===== src/rtl/alu_op_sequencer.sv =====
// Request/response front-end for the serial-operand ALU: replays (op, A, B) on the
// start/s/inbus protocol, captures one or two result words, and aborts hung operations.
module alu_op_sequencer #(
  parameter int W       = 16,
  parameter int TIMEOUT = 64
) (
  input  logic         clk,
  input  logic         rst_b,
  input  logic         req_valid,
  output logic         req_ready,
  input  logic [1:0]   req_op,
  input  logic [W-1:0] req_a,
  input  logic [W-1:0] req_b,
  output logic         rsp_valid,
  input  logic         rsp_ready,
  output logic [W-1:0] rsp_hi,
  output logic [W-1:0] rsp_lo,
  output logic [3:0]   rsp_flags,
  output logic         rsp_timeout,
  output logic         alu_start,
  output logic [1:0]   alu_s,
  output logic [W-1:0] alu_inbus,
  input  logic [W-1:0] alu_outbus,
  input  logic         alu_finish,
  input  logic [3:0]   alu_flags,
  output logic         alu_clr
);

  localparam int WDW = $clog2(TIMEOUT);

  typedef enum logic [2:0] {
    S_IDLE, S_START, S_HOLD, S_OPB, S_WAIT, S_CAP2, S_RESP
  } state_t;

  state_t         state_q, state_d;
  logic [1:0]     op_q, op_d;
  logic [W-1:0]   b_q, b_d;
  logic [WDW-1:0] wd_q, wd_d;
  logic           req_ready_q, req_ready_d;
  logic           alu_start_q, alu_start_d;
  logic [1:0]     alu_s_q, alu_s_d;
  logic [W-1:0]   alu_inbus_q, alu_inbus_d;
  logic           alu_clr_q, alu_clr_d;
  logic           rsp_valid_q, rsp_valid_d;
  logic [W-1:0]   rsp_hi_q, rsp_hi_d;
  logic [W-1:0]   rsp_lo_q, rsp_lo_d;
  logic [3:0]     rsp_flags_q, rsp_flags_d;
  logic           rsp_timeout_q, rsp_timeout_d;

  // Outputs are computed together with the next state so they line up with it.
  always_comb begin
    state_d       = state_q;
    op_d          = op_q;
    b_d           = b_q;
    wd_d          = wd_q;
    req_ready_d   = req_ready_q;
    alu_start_d   = 1'b0;
    alu_s_d       = alu_s_q;
    alu_inbus_d   = alu_inbus_q;
    alu_clr_d     = 1'b0;
    rsp_valid_d   = rsp_valid_q;
    rsp_hi_d      = rsp_hi_q;
    rsp_lo_d      = rsp_lo_q;
    rsp_flags_d   = rsp_flags_q;
    rsp_timeout_d = rsp_timeout_q;
    case (state_q)
      S_IDLE: begin
        if (req_valid && req_ready_q) begin
          op_d        = req_op;
          b_d         = req_b;
          wd_d        = '0;
          req_ready_d = 1'b0;
          alu_start_d = 1'b1;
          alu_s_d     = req_op;
          alu_inbus_d = req_a;
          state_d     = S_START;
        end
      end
      S_START: state_d = S_HOLD;
      S_HOLD: begin
        alu_inbus_d = b_q;
        state_d     = S_OPB;
      end
      S_OPB: state_d = S_WAIT;
      S_WAIT: begin
        // A result arriving on the last watchdog cycle still beats the abort.
        if (alu_finish) begin
          rsp_flags_d = alu_flags;
          alu_inbus_d = '0;
          if (!op_q[1]) begin
            rsp_lo_d    = alu_outbus;
            rsp_hi_d    = '0;
            rsp_valid_d = 1'b1;
            state_d     = S_RESP;
          end else begin
            rsp_hi_d = alu_outbus;
            state_d  = S_CAP2;
          end
        end else if (wd_q == WDW'(TIMEOUT - 1)) begin
          rsp_hi_d      = '0;
          rsp_lo_d      = '0;
          rsp_flags_d   = '0;
          rsp_timeout_d = 1'b1;
          rsp_valid_d   = 1'b1;
          alu_clr_d     = 1'b1;
          alu_inbus_d   = '0;
          state_d       = S_RESP;
        end else begin
          wd_d = wd_q + 1'b1;
        end
      end
      S_CAP2: begin
        rsp_lo_d    = alu_outbus;
        rsp_valid_d = 1'b1;
        state_d     = S_RESP;
      end
      S_RESP: begin
        if (rsp_ready) begin
          rsp_valid_d   = 1'b0;
          rsp_timeout_d = 1'b0;
          alu_s_d       = 2'b00;
          req_ready_d   = 1'b1;
          state_d       = S_IDLE;
        end
      end
      default: begin
        alu_inbus_d = '0;
        alu_s_d     = 2'b00;
        req_ready_d = 1'b1;
        rsp_valid_d = 1'b0;
        state_d     = S_IDLE;
      end
    endcase
  end

  always_ff @(posedge clk) begin
    if (rst_b) begin
      state_q       <= S_IDLE;
      op_q          <= 2'b00;
      b_q           <= '0;
      wd_q          <= '0;
      req_ready_q   <= 1'b1;
      alu_start_q   <= 1'b0;
      alu_s_q       <= 2'b00;
      alu_inbus_q   <= '0;
      alu_clr_q     <= 1'b0;
      rsp_valid_q   <= 1'b0;
      rsp_hi_q      <= '0;
      rsp_lo_q      <= '0;
      rsp_flags_q   <= '0;
      rsp_timeout_q <= 1'b0;
    end else begin
      state_q       <= state_d;
      op_q          <= op_d;
      b_q           <= b_d;
      wd_q          <= wd_d;
      req_ready_q   <= req_ready_d;
      alu_start_q   <= alu_start_d;
      alu_s_q       <= alu_s_d;
      alu_inbus_q   <= alu_inbus_d;
      alu_clr_q     <= alu_clr_d;
      rsp_valid_q   <= rsp_valid_d;
      rsp_hi_q      <= rsp_hi_d;
      rsp_lo_q      <= rsp_lo_d;
      rsp_flags_q   <= rsp_flags_d;
      rsp_timeout_q <= rsp_timeout_d;
    end
  end

  assign req_ready   = req_ready_q;
  assign alu_start   = alu_start_q;
  assign alu_s       = alu_s_q;
  assign alu_inbus   = alu_inbus_q;
  assign alu_clr     = alu_clr_q;
  assign rsp_valid   = rsp_valid_q;
  assign rsp_hi      = rsp_hi_q;
  assign rsp_lo      = rsp_lo_q;
  assign rsp_flags   = rsp_flags_q;
  assign rsp_timeout = rsp_timeout_q;

endmodule


===== config.mk =====
export PLATFORM = ihp-sg13g2
export DESIGN_NAME = alu_op_sequencer
export DESIGN_NICKNAME = d
export VERILOG_FILES = /design/src/rtl/alu_op_sequencer.sv
export SDC_FILE = /design/constraint.sdc
export NUM_CORES = 1
export LEC_CHECK = 0
export BUFFER_PORTS_ARGS = -buffer_cell sg13g2_buf_4
export CORE_MARGIN = 20
export CORE_UTILIZATION = 40
export CTS_BUF_LIST = sg13g2_buf_16
export DETAILED_ROUTE_END_ITERATION = 7
export SLEW_MARGIN = 10
export SYNTH_ARGS = -nofsm -noshare
export SYNTH_HDL_FRONTEND = slang
export SYNTH_SLANG_ARGS = --single-unit

===== constraint.sdc =====
create_clock -name clk -period 2.2 [get_ports clk]
set_clock_uncertainty 0.05 [all_clocks]
set_input_delay 0.11 -clock clk [delete_from_list [all_inputs] [get_ports clk]]
set_output_delay 0.11 -clock clk [all_outputs]
set_load 0.05 [all_outputs]

# Yosys cells after proc, flatten, opt, wreduce, memory -nomap -nowiden
# Cells that the tools add are included.
# totals
ff_bits	86
latch_bits	0
ramBits	0
romBits	0
input_bits	59
output_inout_bits	59
wordCells	90
n_memories	0
# classes
n_addsub	1
mul	0
n_div	0
order_cmp	0
n_eq_ne	14
shift	0
n_mux	36
n_bitwise	5
n_reduce_logical	20
# op_table
op	count
16-bit two-way mux	7
16-bit one-hot mux with 4 select lines	1
16-bit one-hot mux with 2 select lines	1
3-bit one-hot mux with 7 select lines	1
6-bit two-way mux	3
3-bit two-way mux	4
6-bit one-hot mux with 2 select lines	1
3-bit AND reduction	4
4-bit AND reduction	3
2-bit != test, second input constant	5
3-bit equality test, second input constant	3
1-bit two-way mux	9
4-bit two-way mux	2
2-bit nonzero test	4
4-bit OR reduction	2
6-bit by 1-bit adder with 6-bit output, second input constant	1
3-bit by 2-bit equality test with 1-bit output, second input constant	2
6-bit equality test, second input constant	1
2-bit two-way mux	3
3-bit != test, second input constant	2
2-bit one-hot mux with 3 select lines	1
1-bit inverter	5
5-bit OR reduction	1
1-bit one-hot mux with 4 select lines	1
8 further kinds	9

# Logic depth before layout (Yosys ltp)
# Gate-level depths: netlist (run 1).
# depth
ltp_word	4
depth_mapped	7
ltp_nobuf	4

# Least setup slack after synthesis (run 1)
# No wires, ideal clock.
# synth_path
path_type	register to register
startpoint	reg req_ready_q (netlist: req_ready)
endpoint	reg alu_inbus_q[10] (netlist: alu_inbus[10])
setup_ns	0.127
arrival_ns	0.952
required_ns	2.023
path_slack_ns	1.071
stages_incl_launch_ff	7
n_path_buf	2
period_less_slack_ns	1.129
path_cell_list	dfrbpq_1 a21o_1 and2_1 buf_1 buf_1 nand2_1 o21ai_1
# synth_between
elab_chain_cells	3
# synth_rtl
item	line	rtl
start, declared	39	logic req_ready_q, req_ready_d;
start signal, assigned	157	req_ready_q <= req_ready_d;
1-bit logical AND	68	if (req_valid && req_ready_q) begin
2-bit != test (no line)	n/a	
3-bit AND reduction (no line)	n/a	
end signal, assigned	160	alu_inbus_q <= alu_inbus_d;
end, declared	42	logic [W-1:0] alu_inbus_q, alu_inbus_d;
# No other way between the ends.
# A chain may end at the register's enable or synchronous reset.

# Worst setup path after layout (run 1)
# layout_path
startpoint	reg state_q[0]
endpoint	reg rsp_lo_q[5] (netlist: rsp_lo[5])
# layout_between
elab_chain_cells	3
word_cells_on_any_way	7
classes_between	4 x eq/ne; 1 x mux; 2 x reduce/logical
# layout_rtl
item	line	rtl
start, declared	35	state_t state_q, state_d;
start signal, assigned	153	state_q <= state_d;
3-bit equality test	66	case (state_q)
3-bit != test (no line) / 2-bit nonzero test (equally long branches)	n/a	
3-bit AND reduction (no line)	n/a	
end signal, assigned	164	rsp_lo_q <= rsp_lo_d;
end, declared	46	logic [W-1:0] rsp_lo_q, rsp_lo_d;
# Several ways; a longest one is shown, not always the timed one.

==> run_results.csv, run 1 <==
group,metric,value,unit
place,dp_hpwl,12550,microns
routing,viasPerCell,5.029,
synthesis,ys.flop_type,"dfrbpq_1",
synthesis,yosysUniqueCellTypes,37,
critical_path,slowest_stage,"o21ai_1",
critical_path,crit_path_start_kind,"register",
die,die_h,177.1,microns
run_status,violations,"fanout limit",
power_and_ir_drop,p_leak,0.5415,uW
timing,report.final.slew_viol_count,0,
routing,vias,3314,
critical_path,required,2240,ps
die,core_area,18100,sq um
cells_and_area,final_layout_size_suffix_gt1_frac,0.2140,
routing,drc_errors,0,
routing,metal3WireLength,6859,microns
critical_path,r2r_end,"rsp_lo[5]",
synthesis,synth.ff_latch_count,85,
critical_path,r2r_cells,6,
grt,grt_max_degree,17,
critical_path,cp_cell_sequence,"buf_1, inv_1, o21ai_1, o21ai_1, buf_1, mux2_1",
critical_path,cp_max_fo,8,
place,gp_congestion,0.5477,
cells_and_area,diodes,0,
synthesis,synth_top_area_frac,0.5535,
cells_and_area,layout.nets,709,
timing,drv_fanout,1,
synthesis,synth_most_common_cell,"dfrbpq_1",
critical_path,ff2ff_setup_slack,650,ps
critical_path,worst_path_largest_cell_delay,390,ps
timing,rsz0062_at_grt,"no",
synthesis,synth_common_cells,"85 x dfrbpq_1, 57 x nand2_1, 41 x and2_1",
power_and_ir_drop,finalPower,4370,uW
timing,hold_viol,0,
die,die_x,177.1,microns
synthesis,seq_area_frac_synth,0.5535,
die,rows,35,
routing,wire_per_inst,23.36,microns
routing,wl_metal4,288,microns
cts,path_clk_slew,20,ps
routing,wl_metal2,8245,microns
cts,clk_path_buf_depth,2,
critical_path,path_class,"reg2reg",
critical_path,critPathCaptureType,"register",
synthesis,synthTopCellsByArea,"dfrbpq_1 55%, mux2_1 8.0%, nand2_1 5.5%, and2_1 4.9%, a21o_1 3.7%",
critical_path,r2r_start,"state_q[0]",
critical_path,worstPathArrival,1590,ps
cts,post_cts_resized,0,
timing,tightestPinTransition,473.1,ps
job,cap_violations,0,
cts,cts-root-buf,"buf_16",
grt,overflow,0,
critical_path,crit_family,"buffers and inverters",
place,portBuffers,117,
synthesis,syn_area,7523,sq um
routing,ant_nets,0,
die,start_util,0.4156,
power_and_ir_drop,pwr_density_cell,406.9,nW/um^2
cells_and_area,syn_to_final_growth,42.76,%
synthesis,synth_area_leader_cell,"dfrbpq_1",
power_and_ir_drop,peakVddDrop,9.906,mV
synthesis,synth.avg_cell_area,18.21,sq um
synthesis,yosysWarnings,1,
routing,drt_iter0_drc,97,
critical_path,critPathLaunch,"state_q[0]",
cts,ctsHoldBuffers,10,
cts,post-cts-setup-buffers,0,
critical_path,worstSetupEndpoint,"rsp_lo[5]",
critical_path,critPathBufInv,3,
grt,grt_pass1_wl,24180,microns
grt,grt_pass1_vias,3593,
timing,relSlewSlack,0.8113,
timing,setup_viol,0,
timing,fmax,646.3,MHz
timing,fin_crit,1547,ps
min_path,hold_path_class,"in2reg",
cts,cts_buffers,17,
cells_and_area,fillers,947,
die,taps,0,
timing,fin_setup_tns,0,ps
run_status,status,"finished with violations",
cts,cts_sinks,85,
synthesis,syn_inst,413,
timing,fin_crit_sh,0.7033,
die,pin_count,118,
critical_path,crit_cells,6,
routing,routed_wl,15390,microns
die,fp.dieArea,31380,sq um
grt,grt_usage,0.06829,
cts,cts_tree,"built",
routing,drt_pre_antenna_iters,4,
cts,cts.htree.levels,4,
cts,clk_latency,210,ps
grt,antenna_found_initial,0,
timing,hold_ws,24.15,ps
[flip-flops by register name, summed over array words and instances, names as in the netlist]
register     count
rsp_flags        4
alu_start        1
rsp_valid        1
req_ready        1
op_q             1
rsp_timeout      1
wd_q             6
rsp_hi          16
alu_clr          1
b_q             16
state_q          3
rsp_lo          16
alu_inbus       16
alu_s            2
[layout by cell type (no fill, tap or decap), types with 3 or more instances in the layout]
cell / n
inv_1: 34
and2_1: 41
o21ai_1: 27
nor2_1: 6
buf_1: 32
buf_16: 17
buf_4: 117
tiehi: 85
dfrbpq_1: 85
nand4_1: 5
nor3_1: 4
a21o_1: 22
mux2_1: 33
or2_1: 3
or3_1: 3
nand3_1: 4
nand2b_1: 7
nand3b_1: 4
a21oi_1: 28
nand2_1: 57
dlygate4sd3_1: 10
nor2b_1: 18
[area by class of cell]
cell class	count	area (sq um)	share of cell area
flip-flops and latches	85	4164	0.3877
multi-input cells	278	2901	0.2701
repair buffers	159	2094	0.1950
clock buffers	17	771.1	0.07180
tie cells	85	616.9	0.05744
inverters	24	132.5	0.01233
clock inverters	11	59.88	0.005575
[worst reg2reg max path, stage delays in order, from the launching register on]
cell,delay [ps]
dfrbpq_1,210
buf_1,160
inv_1,100
o21ai_1,60
o21ai_1,390
buf_1,260
mux2_1,200
[worst min path at each step]
| stage | start | endpoint | cells past startpoint |
|---|---|---|---|
| floorplan | req_b[15] | b_q[15] | 2 |
| global placement | req_b[4] | b_q[4] | 3 |
| detailed placement | req_b[10] | b_q[10] | 3 |
| CTS | req_b[5] | b_q[5] | 3 |
| global route | req_op[1] | op_q[1] | 3 |
| finish | req_b[4] | b_q[4] | 3 |
[stage by stage]
step	instances	worst slack [ps]	utilization	instance area, sq um
3_5_place_dp	621	650.9	0.5384	9745
2_1_floorplan	497	1071	-	8132
5_1_grt	659	508.0	0.5934	10740
3_3_place_gp	621	687.7	0.5384	9745
6_report	659	652.7	0.5934	10740
4_1_cts	659	647.3	0.5934	10740
[power breakdown]
group / total, uW / switching, uW / internal (uW)
registers: 2250 / 34.9 / 2210
logic: 481 / 274 / 207
clock network: 1640 / 510 / 1130
[kinds of logic after synthesis]
group / share of synthesized area
AND/OR/NAND/NOR: 0.1896
flip-flops: 0.5535
AO/OA/AOI/OAI: 0.1126
buffers and inverters: 0.05982
multiplexers: 0.07960
XOR/XNOR: 0.003859
other: 0.0009648
[routing by layer]
layer	vias up	track usage	share of wire
Metal5	-	0	0
Metal3	30	0.1085	0.45
Metal4	0	0.001166	0.019
Metal2	1440	0.1709	0.54
Metal1	1844	-	-
No activity file was read; power rests on OpenSTA's default activity.
==> run 2: changes to the inputs <==
ABC_AREA = 1   (was default)
clock period = 1.5 ns   (was 2.2 ns; I/O delays follow)
==> run 2 against run 1 <==
The flow still finishes with violations (fanout limit). Sequential power rose by 82%. Combinational power rose to 7.3 times the previous value. Global-route usage rose by 0.41 points. Largest cell class unchanged. Largest power group unchanged.
==> run_results.csv, run 2 <==
group,metric,value,unit
synthesis,ys.flop_type,"dfrbpq_1",
critical_path,cp_max_fo,8,
die,pin_count,118,
cells_and_area,syn_to_final_growth,44.00,%
routing,wire_per_inst,22.24,microns
cts,post-cts-setup-buffers,0,
synthesis,seq_area_frac_synth,0.5237,
critical_path,crit_path_start_kind,"register",
die,fp.dieArea,32760,sq um
grt,overflow,0,
cts,cts_sinks,85,
min_path,hold_path_class,"in2reg",
synthesis,synth_area_leader_cell,"dfrbpq_1",
job,cap_violations,0,
power_and_ir_drop,netSwitchingFraction,0.3084,
place,dp_hpwl,13960,microns
routing,drt_iter0_drc,122,
die,rows,36,
place,preCtsSetupSlack,154.0,ps
power_and_ir_drop,finalPower,9996,uW
power_and_ir_drop,seqPwrFrac,0.410,
die,die_h,181.0,microns
synthesis,yosysWarnings,1,
grt,grt_pass1_vias,4149,
place,portBuffers,117,
grt,grt_pass1_wl,27220,microns
timing,fin_ws,155.2,ps
cts,clk_path_buf_depth,2,
timing,hold_viol,0,
critical_path,path_class,"reg2reg",
timing,rsz0062_at_grt,"no",
grt,antenna_found_initial,0,
timing,setup_viol,0,
min_path,whs_path_depth,3,
cells_and_area,layout.nets,830,
cts,cts_buffers,17,
critical_path,ff2ff_setup_slack,160,ps
die,die_x,181.0,microns
grt,grt_max_degree,17,
grt,grt_usage,0.07236,
routing,drc_errors,0,
cts,cts-root-buf,"buf_16",
critical_path,slowest_stage,"dfrbpq_1",
critical_path,cpMostUsedCell,"nand2_2",
timing,tightestPinTransition,302.1,ps
run_status,status,"finished with violations",
synthesis,synth.ff_latch_count,85,
synthesis,syn_area,7951,sq um
critical_path,worst_path_largest_cell_delay,240,ps
die,core_area,19140,sq um
critical_path,r2r_cells,9,
synthesis,syn_inst,515,
synthesis,synth_top_area_frac,0.5237,
timing,hold_ws,13.29,ps
power_and_ir_drop,p_sw,3083,uW
power_and_ir_drop,pwr_density_cell,873.1,nW/um^2
synthesis,synth_common_cells,"89 x nor2_1, 85 x dfrbpq_1, 60 x nand2_1",
power_and_ir_drop,p_comb_frac,0.350,
die,start_util,0.4154,
timing,drv_fanout,1,
cts,ctsHoldBuffers,25,
power_and_ir_drop,clkPwrFrac,0.240,
synthesis,synth_most_common_cell,"nor2_1",
timing,report.final.slew_viol_count,0,
timing,relSlewSlack,0.8795,
run_status,violations,"fanout limit",
synthesis,synthTopCellsByArea,"dfrbpq_1 52%, nor2_1 8.1%, nor2b_1 6.0%, nand2_1 5.5%, a21oi_1 3.3%",
cells_and_area,final_layout_size_suffix_gt1_frac,0.2346,
cts,post_cts_resized,0,
cts,cts_tree,"built",
timing,fin_crit_sh,0.8965,
cts,clk_latency,210,ps
power_and_ir_drop,p_int,6912,uW
synthesis,synth.avg_cell_area,15.44,sq um
timing,fmax,743.6,MHz
critical_path,cp_cell_sequence,"inv_4, nor2_2, nand2_2, nor2_2, nand2_2, nand2_2, buf_1, nor2_1, nor3_1",
power_and_ir_drop,peakVddDrop,13.23,mV
cts,cts.htree.levels,4,
routing,routed_wl,17340,microns
cells_and_area,finalCoreUtilization,0.5982,
critical_path,worstPathArrival,1370,ps
routing,vias,3850,
cells_and_area,diodes,0,
routing,drt_pre_antenna_iters,4,
critical_path,required,1530,ps
critical_path,critPathCaptureType,"register",
timing,fin_setup_tns,0,ps
routing,viasPerCell,4.936,
place,gp_congestion,0.5810,
die,taps,0,
cts,path_clk_slew,20,ps
routing,ant_nets,0,
synthesis,yosysUniqueCellTypes,24,
cells_and_area,final_cell_mix,"119 x buf_4, 89 x nor2_1, 85 x dfrbpq_1, 85 x tiehi, 60 x nand2_1",
timing,fin_crit,1345,ps
cells_and_area,final_common_cell,"buf_4",
power_and_ir_drop,p_leak,0.5693,uW
run 2: cell count changes in the layout (fill, tap and decap cells not counted), moves of 5 or more:
cell / before / now
nor3_1: 4 / 29
nor3_2: 1 / 11
nor2_2: 1 / 17
a21o_1: 22 / 0
o21ai_1: 27 / 19
mux2_1: 33 / 0
nand2b_1: 7 / 17
nor2_1: 6 / 89
nand3_1: 4 / 29
nor2b_1: 18 / 53
and2_1: 41 / 0
nand2_2: 0 / 9
dlygate4sd3_1: 10 / 25
nand4_1: 5 / 0
run 2: final timing paths:
path                                endpoint          from
worst max-delay path               rsp_lo[8]    state_q[2]
worst min-delay path            rsp_flags[3]  alu_flags[3]
worst max register to register     rsp_lo[8]    state_q[2]
worst min register to register      alu_s[1]      alu_s[1]
run 2: kinds of logic (layout without fill, tap and decap cells):
kind of cell	after synthesis	after routing	synth area share
AOI/OAI and AO/OA	52	52	0.06023
buffers and inverters	62	243	0.07348
and+or+nand+nor	315	315	0.3416
other	1	85	0.0009128
DFF	85	85	0.5237
run 2: worst max-delay path, delay by kind of cell (launching register included):
kind                   cells  cell delay [ps]
buffers and inverters      2              280
DFF                        1              240
and+or+nand+nor            7              650
run 2: area by class of cell:
type / instances / area (sq um)
Tie cell: 85 / 616.9
Inverter: 33 / 210.5
Sequential cell: 85 / 4164
Fill cell: 1013 / 7689
Timing Repair Buffer: 182 / 2431
Multi-Input combinational cell: 367 / 3195
Clock inverter: 11 / 59.88
Clock buffer: 17 / 771.1
run 2: power by group through the flow:
stage	Clock [uW]	Sequential, uW	Combinational [uW]
after CTS	2440	4110	3520
after global placement	0	4120	3410
final	2400	4100	3500
after detailed placement	0	4130	3450
after global routing	2530	4150	3820
after floorplan	0	4710	1900
run 2: per-stage QoR:
stage | area, sq um | cells
final | 11450 | 780
after global placement | 10210 | 727
after floorplan | 8560 | 599
after CTS | 11450 | 780
after detailed placement | 10210 | 727
after global routing | 11450 | 780
run 2: per-layer routing:
metal | global-route usage | wire, microns | part of all wire
Metal2 | 0.1761 | 9191 | 0.53
Metal5 | 0 | 0 | 0
Metal3 | 0.1195 | 7926 | 0.46
Metal4 | 0 | 226 | 0.013
==> run 3: changes to the inputs <==
CELL_PAD_IN_SITES_DETAIL_PLACEMENT = 1   (was default)
CELL_PAD_IN_SITES_GLOBAL_PLACEMENT = 1   (was default)
CORE_UTILIZATION = 42   (was 40)
PLACE_DENSITY_LB_ADDON = 0.1   (was default)
==> run 3 against run 2 <==
The flow still finishes with violations (fanout limit). Via count increased by 1.6%. Register-to-register slack worse by 50 ps. Critical endpoint is now alu_inbus[15]. Utilization up 2.8 points. Wire length increased by 11%.
==> run_results.csv, run 3 (synthesis gave the netlist of run 2 again) <==
group,metric,value,unit
cts,cts.htree.levels,4,
timing,fin_setup_tns,0,ps
critical_path,crit_family,"simple AND/OR/NAND/NOR gates",
timing,drv_fanout,1,
cells_and_area,layout.nets,825,
critical_path,cp_max_fo,8,
grt,antenna_found_initial,0,
die,die_h,177.6,microns
routing,wire_per_inst,24.93,microns
timing,relSlewSlack,0.9206,
cells_and_area,finalNonFillerCells,775,
grt,overflow,0,
cells_and_area,fillers,1235,
cells_and_area,diodes,0,
critical_path,crit_path_start_kind,"register",
min_path,hold_path_class,"in2reg",
cells_and_area,final_layout_size_suffix_gt1_frac,0.2361,
job,cap_violations,0,
cells_and_area,final_common_cell,"buf_4",
critical_path,ff2ff_setup_slack,100,ps
grt,grt_pass1_wl,29940,microns
routing,drt_iter0_drc,143,
timing,setup_viol,0,
cts,clk_path_buf_depth,2,
grt,grt_usage,0.08411,
place,dp_hpwl,15010,microns
cells_and_area,multi_input_area,3199,sq um
routing,drc_errors,0,
critical_path,path_class,"reg2reg",
power_and_ir_drop,pwr_density_cell,884.9,nW/um^2
cts,clk_latency,210,ps
cts,cts_tree,"built",
grt,grt_pass1_vias,4260,
die,rows,35,
routing,routed_wl,19320,microns
timing,hold_viol,0,
die,pin_count,118,
run_status,status,"finished with violations",
timing,tightestPinTransition,199.0,ps
place,dp.cells,726,
routing,ant_nets,0,
cells_and_area,regArea,4164,sq um
die,taps,0,
power_and_ir_drop,p_leak,0.4256,uW
place,preCtsSetupSlack,98.96,ps
timing,fin_ws,104.6,ps
timing,report.final.slew_viol_count,0,
critical_path,worstPathArrival,1430,ps
timing,fin_crit_sh,0.9303,
critical_path,required,1540,ps
critical_path,critPathBufInv,3,
cts,cts_sinks,85,
critical_path,slowest_stage,"dfrbpq_1",
die,start_util,0.4378,
die,die_x,177.6,microns
cts,post-cts-setup-buffers,0,
grt,grt_max_degree,17,
run_status,violations,"fanout limit",
timing,fin_crit,1395,ps
cells_and_area,fin_area,11370,sq um
place,portBuffers,117,
power_and_ir_drop,peakVddDrop,12.44,mV
routing,drt_pre_antenna_iters,4,
die,core_area,18160,sq um
die,fp.dieArea,31540,sq um
cts,cts_buffers,17,
cells_and_area,final_cell_mix,"117 x buf_4, 89 x nor2_1, 85 x dfrbpq_1, 85 x tiehi, 60 x nand2_1",
critical_path,worst_path_largest_cell_delay,240,ps
cells_and_area,syn_to_final_growth,42.97,%
critical_path,cp_cell_sequence,"inv_4, nor2_2, nand2_2, nor2_2, nand2_2, buf_2, buf_1, nand3_1, nand2_1, nor2b_1",
routing,vias,3912,
cts,cts-root-buf,"buf_16",
routing,viasPerCell,5.048,
timing,rsz0062_at_grt,"no",
timing,fmax,716.7,MHz
place,dpl_cell_area,10190,sq um
critical_path,critPathCaptureType,"register",
place,gp_congestion,0.5180,
cts,path_clk_slew,30,ps
[run 3: cell types whose count changed in the layout (fill, tap and decap cells not counted)]
cell,delta
dlygate4sd3_1,-4
buf_4,-2
buf_2,+1
nor2b_1,-1
nor2b_2,+1
[run 3: per-layer routing]
metal   vias to the layer above  routed length, microns  track usage
Metal1                     2141                       -            -
Metal5                        -                       0            0
Metal4                        0                     236     0.001159
Metal3                       47                    7560       0.1192
Metal2                     1724                   11530       0.2294
[run 3: final timing paths]
kind                      start       endpoint  depth (start not counted)
setup / recovery     state_q[2]  alu_inbus[15]                         10
hold / removal    alu_outbus[8]      rsp_hi[8]                          3
setup reg to reg     state_q[2]  alu_inbus[15]                         10
hold reg to reg          b_q[2]         b_q[2]                          2
[run 3: what timing repair did]
item / CTS / global route
endpoints found under the setup margin: 0 / 15
hold buffers: 21 / 0
resized for setup: 0 / 3
endpoints found under the hold margin: 22 / 0
[run 3: metrics by stage]
step | util | power, uW | hold slack [ps]
floorplan | - | 6614 | 85.73
global placement | 0.5608 | 7480 | 184.4
detailed placement | 0.5608 | 7593 | 184.2
CTS | 0.6255 | 10110 | 0.3806
global route | 0.6259 | 10560 | 7.054
finish | 0.6259 | 10060 | 13.17
[run 3: cell type report]
class	count	share of cell area
Multi-Input combinational cell	367	0.2814
Clock inverter	11	0.005267
Sequential cell	85	0.3663
Timing Repair Buffer	177	0.2064
Inverter	33	0.01852
Tie cell	85	0.05427
Clock buffer	17	0.06784
[run 3: worst min-delay path: cells and delay by family]
kind                   cells  cell delay, ps
buffers and inverters      1              60
AND/OR/NAND/NOR            1              40
AO/OA/AOI/OAI              1              60
[run 3: report_power, final]
part / switching, uW / total, uW / internal [uW]
registers: 232 / 4120 / 3880
clock network: 747 / 2400 / 1660
logic: 2200 / 3540 / 1340
total: 3180 / 10100 / 6870
